File: config.mk
export PLATFORM = ihp-sg13g2
export DESIGN_NAME = updi_double_break
export DESIGN_NICKNAME = d
export VERILOG_FILES = /design/src/rtl/updi_double_break.sv
export SDC_FILE = /design/constraint.sdc
export NUM_CORES = 1
export LEC_CHECK = 0
export BUFFER_PORTS_ARGS = -buffer_cell sg13g2_buf_2
export CORE_ASPECT_RATIO = 1.25
export CORE_MARGIN = 17
export CORE_UTILIZATION = 36
export CTS_BUF_LIST = sg13g2_buf_8
export DETAILED_ROUTE_END_ITERATION = 7
export HOLD_SLACK_MARGIN = 0.05
export PLACE_DENSITY = 0.56
export SLEW_MARGIN = 15
export SYNTH_ARGS = -nofsm -noshare
export SYNTH_HDL_FRONTEND = slang
export SYNTH_SLANG_ARGS = --single-unit
File: constraint.sdc
create_clock -name clk -period 1.4 [get_ports clk]
set_clock_uncertainty 0.1 [all_clocks]
set_input_delay 0.28 -clock clk [delete_from_list [all_inputs] [get_ports clk]]
set_output_delay 0.28 -clock clk [all_outputs]
set_load 0.005 [all_outputs]
File: src/rtl/updi_double_break.sv
// UPDI double-break generator: holds the pad low for two breaks separated by gaps, with UART hold-off.
// Optional RX drain after the second gap is enabled by defining UPDI_DB_RX_FLUSH_EN.
module updi_double_break #(
    parameter int BREAK_CLKS = 1250000,
    parameter int GAP_CLKS   = 50000,
    parameter int CNT_BITS   = $clog2((BREAK_CLKS > GAP_CLKS) ? BREAK_CLKS : GAP_CLKS) + 1
) (
    input  logic clk,
    input  logic rst,
    input  logic start,
    output logic busy,
    output logic done,
    output logic updi_low,
    output logic uart_hold,
    input  logic uart_tx_idle,
    input  logic uart_rx_fifo_empty,
    output logic uart_rx_fifo_rd_en
);

    // state   | meaning
    // IDLE    | waiting for start
    // WAIT_TX | UART held, waiting for TX to drain
    // BREAK1  | pad forced low, first break
    // GAP1    | pad released between breaks
    // BREAK2  | pad forced low, second break
    // GAP2    | pad released after second break
    // FLUSH   | popping RX bytes echoed/garbled by the breaks
    // DONE    | one-cycle completion pulse
    typedef enum logic [2:0] {
        IDLE, WAIT_TX, BREAK1, GAP1, BREAK2, GAP2, FLUSH, DONE
    } state_t;

    if (BREAK_CLKS < 1 || GAP_CLKS < 1) begin : g_param_check
        $error("updi_double_break: BREAK_CLKS and GAP_CLKS must be at least 1");
    end

    localparam logic [CNT_BITS-1:0] BREAK_LOAD = CNT_BITS'(BREAK_CLKS - 1);
    localparam logic [CNT_BITS-1:0] GAP_LOAD   = CNT_BITS'(GAP_CLKS - 1);

    state_t              state, state_nxt;
    logic [CNT_BITS-1:0] cnt, cnt_nxt;
    logic                cnt_zero;

    assign cnt_zero = (cnt == '0);

    always_comb begin
        state_nxt = state;
        cnt_nxt   = cnt;
        case (state)
            IDLE: begin
                if (start) state_nxt = WAIT_TX;
            end
            WAIT_TX: begin
                if (uart_tx_idle) begin
                    state_nxt = BREAK1;
                    cnt_nxt   = BREAK_LOAD;
                end
            end
            BREAK1: begin
                if (cnt_zero) begin
                    state_nxt = GAP1;
                    cnt_nxt   = GAP_LOAD;
                end else begin
                    cnt_nxt = cnt - 1'b1;
                end
            end
            GAP1: begin
                if (cnt_zero) begin
                    state_nxt = BREAK2;
                    cnt_nxt   = BREAK_LOAD;
                end else begin
                    cnt_nxt = cnt - 1'b1;
                end
            end
            BREAK2: begin
                if (cnt_zero) begin
                    state_nxt = GAP2;
                    cnt_nxt   = GAP_LOAD;
                end else begin
                    cnt_nxt = cnt - 1'b1;
                end
            end
            GAP2: begin
                if (cnt_zero) begin
`ifdef UPDI_DB_RX_FLUSH_EN
                    state_nxt = FLUSH;
`else
                    state_nxt = DONE;
`endif
                end else begin
                    cnt_nxt = cnt - 1'b1;
                end
            end
`ifdef UPDI_DB_RX_FLUSH_EN
            FLUSH: begin
                if (uart_rx_fifo_empty) state_nxt = DONE;
            end
`endif
            DONE: begin
                state_nxt = IDLE;
            end
            default: begin
                state_nxt = IDLE;
                cnt_nxt   = '0;
            end
        endcase
    end

    always_ff @(posedge clk or negedge rst) begin
        if (!rst) begin
            state <= IDLE;
            cnt   <= '0;
        end else begin
            state <= state_nxt;
            cnt   <= cnt_nxt;
        end
    end

    // Outputs are registered copies of the state decode, so they change only with state.
    always_ff @(posedge clk or negedge rst) begin
        if (!rst) begin
            busy      <= 1'b0;
            uart_hold <= 1'b0;
            updi_low  <= 1'b0;
            done      <= 1'b0;
        end else begin
            busy      <= (state_nxt != IDLE);
            uart_hold <= (state_nxt != IDLE);
            updi_low  <= (state_nxt == BREAK1) || (state_nxt == BREAK2);
            done      <= (state_nxt == DONE);
        end
    end

`ifdef UPDI_DB_RX_FLUSH_EN
    assign uart_rx_fifo_rd_en = (state == FLUSH) && !uart_rx_fifo_empty;
`else
    logic unused_rx_fifo_empty;
    assign unused_rx_fifo_empty = uart_rx_fifo_empty;
    assign uart_rx_fifo_rd_en   = 1'b0;
`endif

endmodule
## Yosys cells after proc, flatten, opt, wreduce, memory -nomap -nowiden

Index checks and enable logic that the tools add are counted.

| cells by class | value |
|---|---|
| reduce and logical (&&, ||, !) cells | 7 |
| bitwise logic cells | 1 |
| muxes and demuxes | 12 |
| equality and inequality tests | 11 |
| add/sub/neg operators | 1 |

Operators with widths:

| cell | count |
|---|---|
| 22-bit case mux with 5 select lines | 1 |
| 22-bit 2-to-1 mux | 4 |
| 22-bit zero test | 1 |
| 22-bit by 1-bit subtractor with 22-bit output, second input constant | 1 |
| 3-bit 2-to-1 mux | 6 |
| 3-bit case mux with 6 select lines | 1 |
| 3-bit == test, second input constant | 5 |
| 3-bit by 2-bit == test with 1-bit output, second input constant | 3 |
| 2-bit inequality test, second input constant | 2 |
| 2-bit OR reduction | 2 |
| 3-bit by 1-bit == test with 1-bit output, second input constant | 1 |
| 3-bit zero test | 1 |
| 3-bit AND reduction | 1 |
| 3-bit nonzero test | 1 |
| 1-bit logical OR | 1 |
| 1-bit inverter | 1 |

| storage, ports and cells | value |
|---|---|
| register bits | 28 |
| output and inout bits | 5 |

## Logic depth before layout (Yosys ltp)

Gate-level depths: netlist of the first run.

| depth | value |
|---|---|
| word-level depth | 5 |
| gate-level depth with buffers | 9 |
| depth with buffers taken out | 5 |

## Worst setup path before layout of the first run

OpenSTA, ideal clock, no wires.

| path | value |
|---|---|
| path kind | register -> register |
| start point | register cnt[4] |
| end point | register cnt[8] |
| stages on the path, launching flop included | 9 |
| slack | 81 ps |
| arrival | 1103 ps |
| cells stage by stage | dfrbpq_1 -> nor3_2 -> and4_1 -> buf_8 -> a21o_2 -> and2_2 -> buf_8 -> buf_16 -> a21o_1 |

| on the way | value |
|---|---|
| longest elaborated chain between the ends | 3 |
| elaborated cells between the ends (all ways) | 8 |
| those cells by class | 1 x add/sub; 1 x eq/ne; 4 x mux; 2 x reduce/logical |

Ends and longest elaborated chain:

| item | line | text |
|---|---|---|
| start, declared | 41 | `logic [CNT_BITS-1:0] cnt, cnt_nxt;` |
| start signal, assigned | 115 | `cnt <= cnt_nxt;` |
| 22-bit by 1-bit subtractor with 22-bit output / 22-bit zero test (equally long branches) | - |  |
| 22-bit 2-to-1 mux (tied with other cells) | 84 | `if (cnt_zero) begin` |
| 22-bit case mux with 5 select lines / 3-bit AND reduction (equally long branches) | - |  |

Several ways; a longest one is shown, not always the timed one. The select of a mux whose other input is x is not followed.
A chain may end at the register's enable or synchronous reset.

## Worst setup path after layout of the first run

| path | value |
|---|---|
| start point | register cnt[10] |
| end point | register cnt[20] |

The elaborated chain is that of the path after synthesis.

==> results of run 1 <==
[layer usage]
metal | GRT usage | share of wire | vias to the layer above | wire length (um)
Metal4 | 0.00248 | 0.037 | 0 | 231
Metal2 | 0.138 | 0.55 | 776 | 3480
Metal1 | - | - | 904 | -
Metal3 | 0.0760 | 0.41 | 34 | 2580
Metal5 | 0 | 0 | - | 0
[state kept, by name (all words and copies together) (netlist names)]
signal     cells
cnt           22
done           1
state          3
uart_hold      1
updi_low       1
[power by group through the flow]
stage	Sequential (uW)	Clock, uW	Combinational (uW)
after global placement	1020	0	27.6
after floorplan	1020	0	9.81
after detailed placement	1020	0	27.7
final	1010	451	27.3
after global routing	1010	496	30.8
after CTS	1010	464	27.8
[worst min-delay path, cell delays in order (launching register included)]
cell      delay (ps)
dfrbpq_1         180
inv_1             30
a21oi_1           30
[per-stage QoR]
stage | instance area, sq um | cells | setup WS (ps)
after floorplan | 3350 | 219 | 80.7
after global placement | 3490 | 251 | 22.5
after detailed placement | 3490 | 251 | 32.9
after CTS | 3610 | 256 | 17.0
after global routing | 3730 | 263 | -8.24
final | 3730 | 263 | 63.0
[layout make-up]
cell class	instances	area [sq um]	area share
clock buffers	5	118	0.0316
inverters	20	109	0.0292
multi-input cells	153	1630	0.436
flip-flops and latches	28	1370	0.367
tie cells	1	7.26	0.00194
repair buffers	56	501	0.134
[worst max-delay path by stage]
stage | cells past startpoint | slack [ps] | endpoint
after global routing | 7 | -8 | cnt[4]
after global placement | 7 | 20 | cnt[4]
after floorplan | 8 | 80 | cnt[8]
after CTS | 7 | 20 | cnt[4]
after detailed placement | 6 | 30 | cnt[17]
final | 6 | 60 | cnt[20]
[logic make-up (layout without fill, tap and decap cells)]
kind of cell           count (synthesis)  in the layout
AO/OA/AOI/OAI                         76             76
AND/OR/NAND/NOR                       75             75
buffers and inverters                 37             81
flip-flops                            28             28
other                                  1              1
XOR/XNOR                               1              1
multiplexers                           1              1
[cells in the final DEF, fill, tap and decap left out, drive strengths merged]
cell,netlist,routed
or2,1,1
nand4,3,3
and3,3,3
xnor2,1,1
tielo,1,1
a21o,10,10
nor2b,2,2
dfrbpq,28,28
nor2,11,11
and2,8,8
a221oi,14,14
or3,3,3
a21oi,26,26
mux2,1,1
nand2b,5,5
nand2,18,18
buf,17,61
o21ai,13,13
and4,3,3
inv,20,20
a22oi,13,13
nand3,5,5
nor3,7,7
nor4,6,6
[repair_timing]
item | in CTS | in global routing
setup buffers | 0 | 7
gates resized for setup | 0 | 12
endpoints found under the setup margin | 0 | 21
==> impl_results.md, run 1 <==
- Hold path start: cnt[21]
- Pre-Repair DR Iteration Count: 4
- Post-Synthesis Cell Area: 0.00335 sq mm
- Int Power: 1290 uW
- Synth-to-layout area growth: 11.4%
- Largest delay share family, worst path: simple AND/OR/NAND/NOR gates
- Crit-path most repeated cell: a221oi_1
- TAP cells: 0
- TritonCTS clock tree: built
- Slowest Stage Delay on Critical Path: 220 ps
- Largest net degree at the start of global routing: 9
- Worst r2r src: cnt[10]
- Sequence of cells on the critical path: nor4_2, and3_2, buf_2, and3_1, a221oi_1, a221oi_1
- Synthesis-stage register bit count: 28
- PD cells: 400 mW/mm^2
- Buffers on Ports: 7
- Vias in the first global route: 1644
- Yosys warnings: 1
- Final Hold Vio Count: 0
- Worst rel slew slack: 0.909
- Worst Setup End Kind: flip-flop
- WHS: 174 ps
- Layout cell share with drive strength beyond 1: 0.152
- Compound-Gate Fraction of Synth Area: 0.247
- N_diodes: 0
- LEAKAGE: 0.352 uW
- Top cell type's share of synthesized area: 0.409
- Yosys top cell by area: dfrbpq_1
- Root buffer cell: buf_8
- Final setup viols: 0
- RD Place Congestion: 0.445
- Slowest CP cell: and3_2
- NetSw: 205 uW
- Max-fanout violation count: 0
- Critical Path Fanout Max: 8
- Sequential power share: 0.680
- CTS Buf Count: 5
- Synthesized net count: 224
- Max cap viols: 0
- Simple-gate share of the synthesized area: 0.214
- WL/cell: 23.9 um
- CP bufs+invs: 1
- FMAX: 748 MHz
- Status: completed
- R2R setup slack: 60 ps
- Die Y: 142 um
- Hold depth: 2
- Final period util: 0.955
- Setup_tns: 0 ps
- Fill cells: 572
- Syn avg cell area: 15.3 sq um
- Initial core utilization: 0.369
- Startpoint types: flip-flop
- Mux share of post-synthesis cell area: 0.00541
- CTS H-tree depth: 2
- Comb pwr share: 0.018
- Worst-margin pin slew: 229 ps
- Design Power: 1490 uW
- Clock power frac: 0.302
- # hold bufs at CTS: 0
- First-pass GRT wire length: 10000 um
- Clock sink count: 28
- Post-synth top cells: dfrbpq_1, a21oi_1, inv_1, nand2_1, a221oi_1
- Largest family of logic cells by synthesized area: compound AO/OA/AOI/OAI gates
- Top_reg_cell synth: dfrbpq_1
- Via/cell ratio: 6.52
- Hold Path End: cnt[21]
- Drc violations: 0
- Starting DRT DRC Count: 133
- Overall Global Routing Usage: 0.0522
- Maximum VDD drop: 2.54 mV
- Longest Clk Path Bufs: 2
- Initial antenna violation count: 0
- Final slew viol count: 0
- Sequential fraction of the synthesis area: 0.409
- Cell with the most instances after synthesis: dfrbpq_1
- Clock latency on the worst-skew pair: 140 ps
- Final net count: 270
- WP data arrival: 1230 ps
- Total Wirelength: 6290 um
- Min Clock Period, post-route: 1340 ps
- Sw Share: 0.138
- Post-route ant nets: 0
- Worst Hold Class: flip-flop to flip-flop
- Critical Path RT: 1300 ps
- CORE AREA: 0.00909 sq mm
- Critical path class: flip-flop to flip-flop
- Clock transition at path regs: 30 ps
- DP HPWL: 4730 um
- Cells after Synth: 219
- Distinct cell type count after synthesis: 34
- Vias: 1714
- Die Wd: 120 um
- Core Util, Final: 0.411
- IO Count: 10
- Worst r2r dst: cnt[20]
- Die ar.: 0.0171 sq mm
- FP Rows: 28
- Post-synthesis xor/xnor area fraction: 0.00433
- Grt ovf: 0
- Crit path from: cnt[10]
- Worst R2R Path Depth: 6
- Ranking of synthesized cells by area: dfrbpq_1, a21oi_1, a221oi_1
No activity file was read; power rests on OpenSTA's default activity.
==> run 2: changes to the inputs <==
==> constraint.sdc (replaced) <==
create_clock -name clk -period 1.7 [get_ports clk]
set_clock_uncertainty 0.1 [all_clocks]
set_input_delay 0.34 -clock clk [delete_from_list [all_inputs] [get_ports clk]]
set_output_delay 0.34 -clock clk [all_outputs]
set_load 0.005 [all_outputs]
==> run 2 against run 1 <==
  * Non-clock buffer count fell by 25
  * Wire length shrank 5.1%
  * Clock power is 16% lower
  * Global-route usage down 0.10 points
  * Flip-flop and latch count did not move
  * Clock-buffer cell count unchanged
  * Critical path depth unchanged
  * Sequential share of layout area grew 3.2 points
==> impl_results.md, run 2 (synthesis results as in run 1) <==
- Status: completed
- R2R setup slack: 210 ps (+150 ps)
- RSZ-0062 raised after global routing: no
- Initial core utilization: 0.369 (unchanged)
- Starting DRT DRC Count: 163 (+23%)
- Clock power frac: 0.307 (+0.005)
- Die Y: 142 um (unchanged)
- Layout cell share with drive strength beyond 1: 0.0840 (-0.0681)
- Initial antenna violation count: 0 (unchanged)
- Overall Global Routing Usage: 0.0512 (-0.00103)
- Max reg flops: 22 (unchanged)
- WL Metal2: 3210 um (-7.9%)
- FP Rows: 28 (unchanged)
- Largest reg by FF count: cnt
- DR WL Metal4: 270 um (+17%)
- Int Power: 1060 uW (-18%)
- Clock latency on the worst-skew pair: 150 ps (about the same)
- Min Clock Period, post-route: 1490 ps (+155 ps)
- Sw Share: 0.144 (+0.00619)
- Synth-to-layout area growth: 2.60%
- Setup bufs post-CTS: 0 (unchanged)
- N_diodes: 0 (unchanged)
- Vias in the first global route: 1653 (+0.55%)
- TAP cells: 0 (unchanged)
- RD Place Congestion: 0.451 (+1.3%)
- Total Wirelength: 5970 um (-5.1%)
- Pre-Repair DR Iteration Count: 4 (unchanged)
- WHS: 167 ps (-6.66 ps)
- First-pass GRT wire length: 9910 um (-1.0%)
- TritonCTS clock tree: built
- Metal3 Routed Length: 2490 um (-3.3%)
- Clock transition at path regs: 30 ps (about the same)
- # hold bufs at CTS: 0 (unchanged)
- Sequential standard cell area: 0.00137 sq mm (unchanged)
- Die Wd: 120 um (unchanged)
- Vias: 1691 (-1.3%)
- CTS resizes: 0 (unchanged)
- LEAKAGE: 0.364 uW (+3.5%)
- Final period util: 0.877 (-0.0775)
- Grt ovf: 0 (unchanged)
- Worst R2R Path Depth: 6 (unchanged)
- Sequential power share: 0.675 (-0.005)
- Commonest non-fill, non-tap cell in the layout: dfrbpq_1
- Die ar.: 0.0171 sq mm (unchanged)
- Largest net degree at the start of global routing: 9 (unchanged)
- FMAX: 670 MHz (-10%)
- Fill cells: 601 (+5.1%)
- Max cap viols: 0 (unchanged)
- Final setup viols: 0 (unchanged)
- Highest metal used: Metal4
- CTS Buf Count: 5 (unchanged)
- NetSw: 178 uW (-13%)
- Buffers on Ports: 7 (unchanged)
- Maximum VDD drop: 2.96 mV (+16%)
- Drc violations: 0 (unchanged)
- WL/cell: 25.1 um (+4.9%)
- Final net count: 245 (-9.3%)
- Via/cell ratio: 7.11 (+9.0%)
- Area of the multi-input gates: 0.00158 sq mm (-3.0%)
- Core Util, Final: 0.378 (-0.0325)
- Clock sink count: 28 (unchanged)
- Critical Path RT: 1630 ps (+330 ps)
- PD cells: 360 mW/mm^2 (-9.9%)
- Worst-margin pin slew: 356 ps (+127 ps)
- Worst rel slew slack: 0.858 (-0.0506)
- Worst Hold Class: flip-flop to flip-flop
- Root buffer cell: buf_8
- Critical path class: flip-flop to flip-flop
- Startpoint types: flip-flop
- Max-fanout violation count: 0 (unchanged)
- Critical path destination: cnt[18]
- Worst r2r dst: cnt[18]
- Final Hold Vio Count: 0 (unchanged)
- Regs by FF count: cnt: 22 flops, state: 3 flops
- Leading cell types in the layout, fill and taps excluded: dfrbpq_1, a21oi_1, buf_1
- CTS H-tree depth: 2 (unchanged)
- Final slew viol count: 0 (unchanged)
- DP HPWL: 4480 um (-5.3%)
- WP data arrival: 1420 ps (+190 ps)
- Post-route ant nets: 0 (unchanged)
- Worst Setup End Kind: flip-flop
- IO Count: 10 (unchanged)
- Critical Path Fanout Max: 8 (unchanged)
- Comb pwr share: 0.018 (about the same)
- Setup_tns: 0 ps (unchanged)
- Longest Clk Path Bufs: 2 (unchanged)
- Crit path from: cnt[20]
- CORE AREA: 0.00909 sq mm (unchanged)
- Worst r2r src: cnt[20]
[run 2: cell count changes in the layout (fill, tap and decap cells not counted)]
cell and change:
nor3_2 -2, and3_1 +1, buf_1 -14, buf_4 -3
nor3_1 +2, a21oi_2 -4, and4_2 -1, and4_1 +1
a21oi_1 +4, nor4_2 -1, buf_8 -2, buf_2 -6
and3_2 -1, nor4_1 +1
[run 2: power by group through the flow]
| stage | combinational, uW | clock, uW | sequential [uW] |
|---|---|---|---|
| after floorplan | 8.08 | 0 | 843 |
| after global placement | 22.5 | 0 | 843 |
| after detailed placement | 23.0 | 0 | 843 |
| after CTS | 23.2 | 388 | 835 |
| after global routing | 25.5 | 414 | 835 |
| final | 22.7 | 380 | 835 |
[run 2: area by class of cell]
| cell class | instances | area share |
|---|---|---|
| clock buffer | 5 | 0.0343 |
| inverter | 20 | 0.0317 |
| multi-input combinational | 153 | 0.459 |
| sequential | 28 | 0.399 |
| tie | 1 | 0.00211 |
| timing repair buffer | 31 | 0.0739 |
[run 2: how the worst min path moves through the flow]
stage,endpoint,from,cells after the start
detailed placement,cnt[21],cnt[21],2
global route,cnt[21],cnt[21],2
CTS,cnt[21],cnt[21],2
global placement,cnt[21],cnt[21],2
finish,cnt[21],cnt[21],2
floorplan,cnt[21],cnt[21],2
[run 2: worst max-delay path, cell delays in order (launching register included)]
cell	delay, ps
dfrbpq_1	200
nor3_1	190
and4_1	290
a21o_2	180
buf_1	170
and3_1	160
or3_1	90
[run 2: routing by layer]
layer | vias up | GRT usage
Metal5 | - | 0
Metal4 | 0 | 0.00359
Metal3 | 41 | 0.0730
Metal2 | 791 | 0.136
Metal1 | 859 | -
[run 2: per-stage QoR]
| step | setup slack, ps | total power, uW | std cells | area (sq um) |
|---|---|---|---|---|
| floorplan | 381 | 851 | 219 | 3350 |
| global placement | 230 | 865 | 233 | 3320 |
| detailed placement | 243 | 866 | 233 | 3320 |
| CTS | 218 | 1250 | 238 | 3440 |
| global route | 72.7 | 1270 | 238 | 3440 |
| finish | 208 | 1240 | 238 | 3440 |
==> run 3: changes to the inputs <==
--- a/config.mk
+++ b/config.mk
@@ -6,14 +6,12 @@
 export NUM_CORES = 1
 export LEC_CHECK = 0
 export BUFFER_PORTS_ARGS = -buffer_cell sg13g2_buf_2
-export CORE_ASPECT_RATIO = 1.25
 export CORE_MARGIN = 17
 export CORE_UTILIZATION = 36
 export CTS_BUF_LIST = sg13g2_buf_8
 export DETAILED_ROUTE_END_ITERATION = 7
 export HOLD_SLACK_MARGIN = 0.05
 export PLACE_DENSITY = 0.56
-export SLEW_MARGIN = 15
 export SYNTH_ARGS = -nofsm -noshare
 export SYNTH_HDL_FRONTEND = slang
 export SYNTH_SLANG_ARGS = --single-unit
==> run 3 against run 2 <==
  * Clock-buffer cell count unchanged
  * Non-clock buffer count increased by 4
  * Sequential power about the same
  * Hold slack improved by 6.5 ps
  * First-iteration DRC count decreased by 45%
  * Combinational power decreased by 4%
  * Critical path depth increased by 1
  * Clock power decreased by 1%
  * Cell count increased by 1.7%
  * Wire length increased by 0.50%
==> impl_results.md, run 3 (synthesis results as in run 1) <==
- Clock transition at path regs: 30 ps (about the same)
- Status: completed
- Final net count: 249 (+1.6%)
- Commonest non-fill, non-tap cell in the layout: dfrbpq_1
- CORE AREA: 0.00907 sq mm (-0.24%)
- Largest reg by FF count: cnt
- Worst Hold Class: flip-flop to flip-flop
- Grt ovf: 0 (unchanged)
- Longest Clk Path Bufs: 2 (unchanged)
- Maximum VDD drop: 3.11 mV (+5.3%)
- Final period util: 0.915 (+0.0374)
- Setup bufs post-CTS: 0 (unchanged)
- FMAX: 643 MHz (-4.1%)
- Clock power frac: 0.304 (-0.003)
- Setup_tns: 0 ps (unchanged)
- NetSw: 174 uW (-2.3%)
- N_diodes: 0 (unchanged)
- Overall Global Routing Usage: 0.0495 (-0.00168)
- Post-Layout Cell Count: 242 (+1.7%)
- Drc violations: 0 (unchanged)
- Final setup viols: 0 (unchanged)
- Startpoint types: flip-flop
- Final slew viol count: 0 (unchanged)
- Regs by FF count: cnt: 22 flops, state: 3 flops
- Buffers on Ports: 7 (unchanged)
- Die ar.: 0.0170 sq mm (-0.24%)
- WHS: 174 ps (+6.49 ps)
- Starting DRT DRC Count: 90 (-45%)
- Worst Setup End Kind: flip-flop
- Layout cell share with drive strength beyond 1: 0.0826 (-0.00139)
- RD Place Congestion: 0.461 (+2.2%)
- TritonCTS clock tree: built
- Leading cell types in the layout, fill and taps excluded: dfrbpq_1, buf_1, a21oi_1
- WP data arrival: 1460 ps (+40 ps)
- Comb pwr share: 0.018 (about the same)
- Final instance area: 0.00346 sq mm (+0.58%)
- Worst rel slew slack: 0.868 (+0.00984)
- Critical path class: flip-flop to flip-flop
- Synth-to-layout area growth: 3.19%
- DP HPWL: 4590 um (+2.5%)
- LEAKAGE: 0.364 uW (about the same)
- Sequential standard cell area: 0.00137 sq mm (unchanged)
- Clock sink count: 28 (unchanged)
- CTS resizes: 0 (unchanged)
- Sw Share: 0.141 (-0.00288)
- Critical Path Fanout Max: 8 (unchanged)
- Max-fanout violation count: 0 (unchanged)
- Placed Area: 0.00334 sq mm (+0.60%)
- Vias in the first global route: 1698 (+2.7%)
- Pre-Repair DR Iteration Count: 4 (unchanged)
- Largest net degree at the start of global routing: 9 (unchanged)
- Root buffer cell: buf_8
- CTS Buf Count: 5 (unchanged)
- FP Rows: 25 (-11%)
- Initial antenna violation count: 0 (unchanged)
- Total Wirelength: 6000 um (+0.50%)
- TAP cells: 0 (unchanged)
- Fill cells: 580 (-3.5%)
- Area of the multi-input gates: 0.00158 sq mm (unchanged)
- IO Count: 10 (unchanged)
- Vias: 1668 (-1.4%)
- Int Power: 1060 uW (about the same)
- WL/cell: 24.8 um (-1.2%)
- Die Wd: 130 um (+8.5%)
- Die Y: 130 um (-8.0%)
- CTS H-tree depth: 2 (unchanged)
- Clock latency on the worst-skew pair: 140 ps (about the same)
- Final Hold Vio Count: 0 (unchanged)
- Min Clock Period, post-route: 1560 ps (+63.6 ps)
- RSZ-0062 raised after global routing: no
- Cells after DPL: 237 (+1.7%)
- Critical Path RT: 1600 ps (-30 ps)
- Max reg flops: 22 (unchanged)
- # hold bufs at CTS: 0 (unchanged)
- Post-route ant nets: 0 (unchanged)
- First-pass GRT wire length: 9970 um (+0.66%)
- Via/cell ratio: 6.89 (-3.0%)
- Max cap viols: 0 (unchanged)
- Sequential power share: 0.678 (+0.003)
- Initial core utilization: 0.369 (+0.000884)
- Worst-margin pin slew: 332 ps (-24.7 ps)
- PD cells: 357 mW/mm^2 (-0.91%)
## run 3: cell types whose count changed in the layout (fill, tap and decap cells not counted)
cell / previous run / this run
buf_8: 6 / 5
buf_4: 0 / 1
buf_1: 23 / 27
## run 3: final cells by class
cell class / count / share of cell area
Tie cell: 1 / 0.00210
Inverter: 20 / 0.0315
Multi-Input combinational cell: 153 / 0.456
Sequential cell: 28 / 0.397
Timing Repair Buffer: 35 / 0.0792
Clock buffer: 5 / 0.0341
## run 3: worst paths after layout
| kind | cells past startpoint | slack [ps] | end | startpoint |
|---|---|---|---|---|
| min reg2reg | 2 | 170 | cnt[21] | cnt[21] |
| min in group asynchronous | 1 | 350 | cnt[19] | rst |
| max in group asynchronous | 2 | 850 | state[1] | rst |
| min | 2 | 170 | cnt[21] | cnt[21] |
| max reg2reg | 7 | 140 | state[0] | cnt[8] |
| max | 7 | 140 | state[0] | cnt[8] |
## run 3: routing by layer
layer	global-route usage	wire length (um)	vias up
Metal5	0	0	-
Metal4	0	151	0
Metal3	0.0837	2960	29
Metal2	0.119	2890	779
Metal1	-	-	860
## run 3: worst max-delay path, cell delays in order (launching register included)
cell and delay, ps:
dfrbpq_1 220, nor4_1 230, and3_1 180, buf_1 150
and2_1 120, buf_1 160, xnor2_1 90, a221oi_1 150
## run 3: metrics by stage
stage / util / setup slack (ps) / total power, uW
floorplan: - / 381 / 851
global placement: 0.368 / 194 / 866
detailed placement: 0.368 / 183 / 866
CTS: 0.381 / 165 / 1240
global route: 0.381 / 4.32 / 1270
finish: 0.381 / 145 / 1230
## run 3: power by group through the flow
stage,Sequential (uW),Combinational [uW],Clock [uW]
floorplan,843,8.08,0
global placement,844,22.3,0
detailed placement,844,22.4,0
CTS,836,22.6,385
global route,836,25.0,406
finish,836,21.8,376
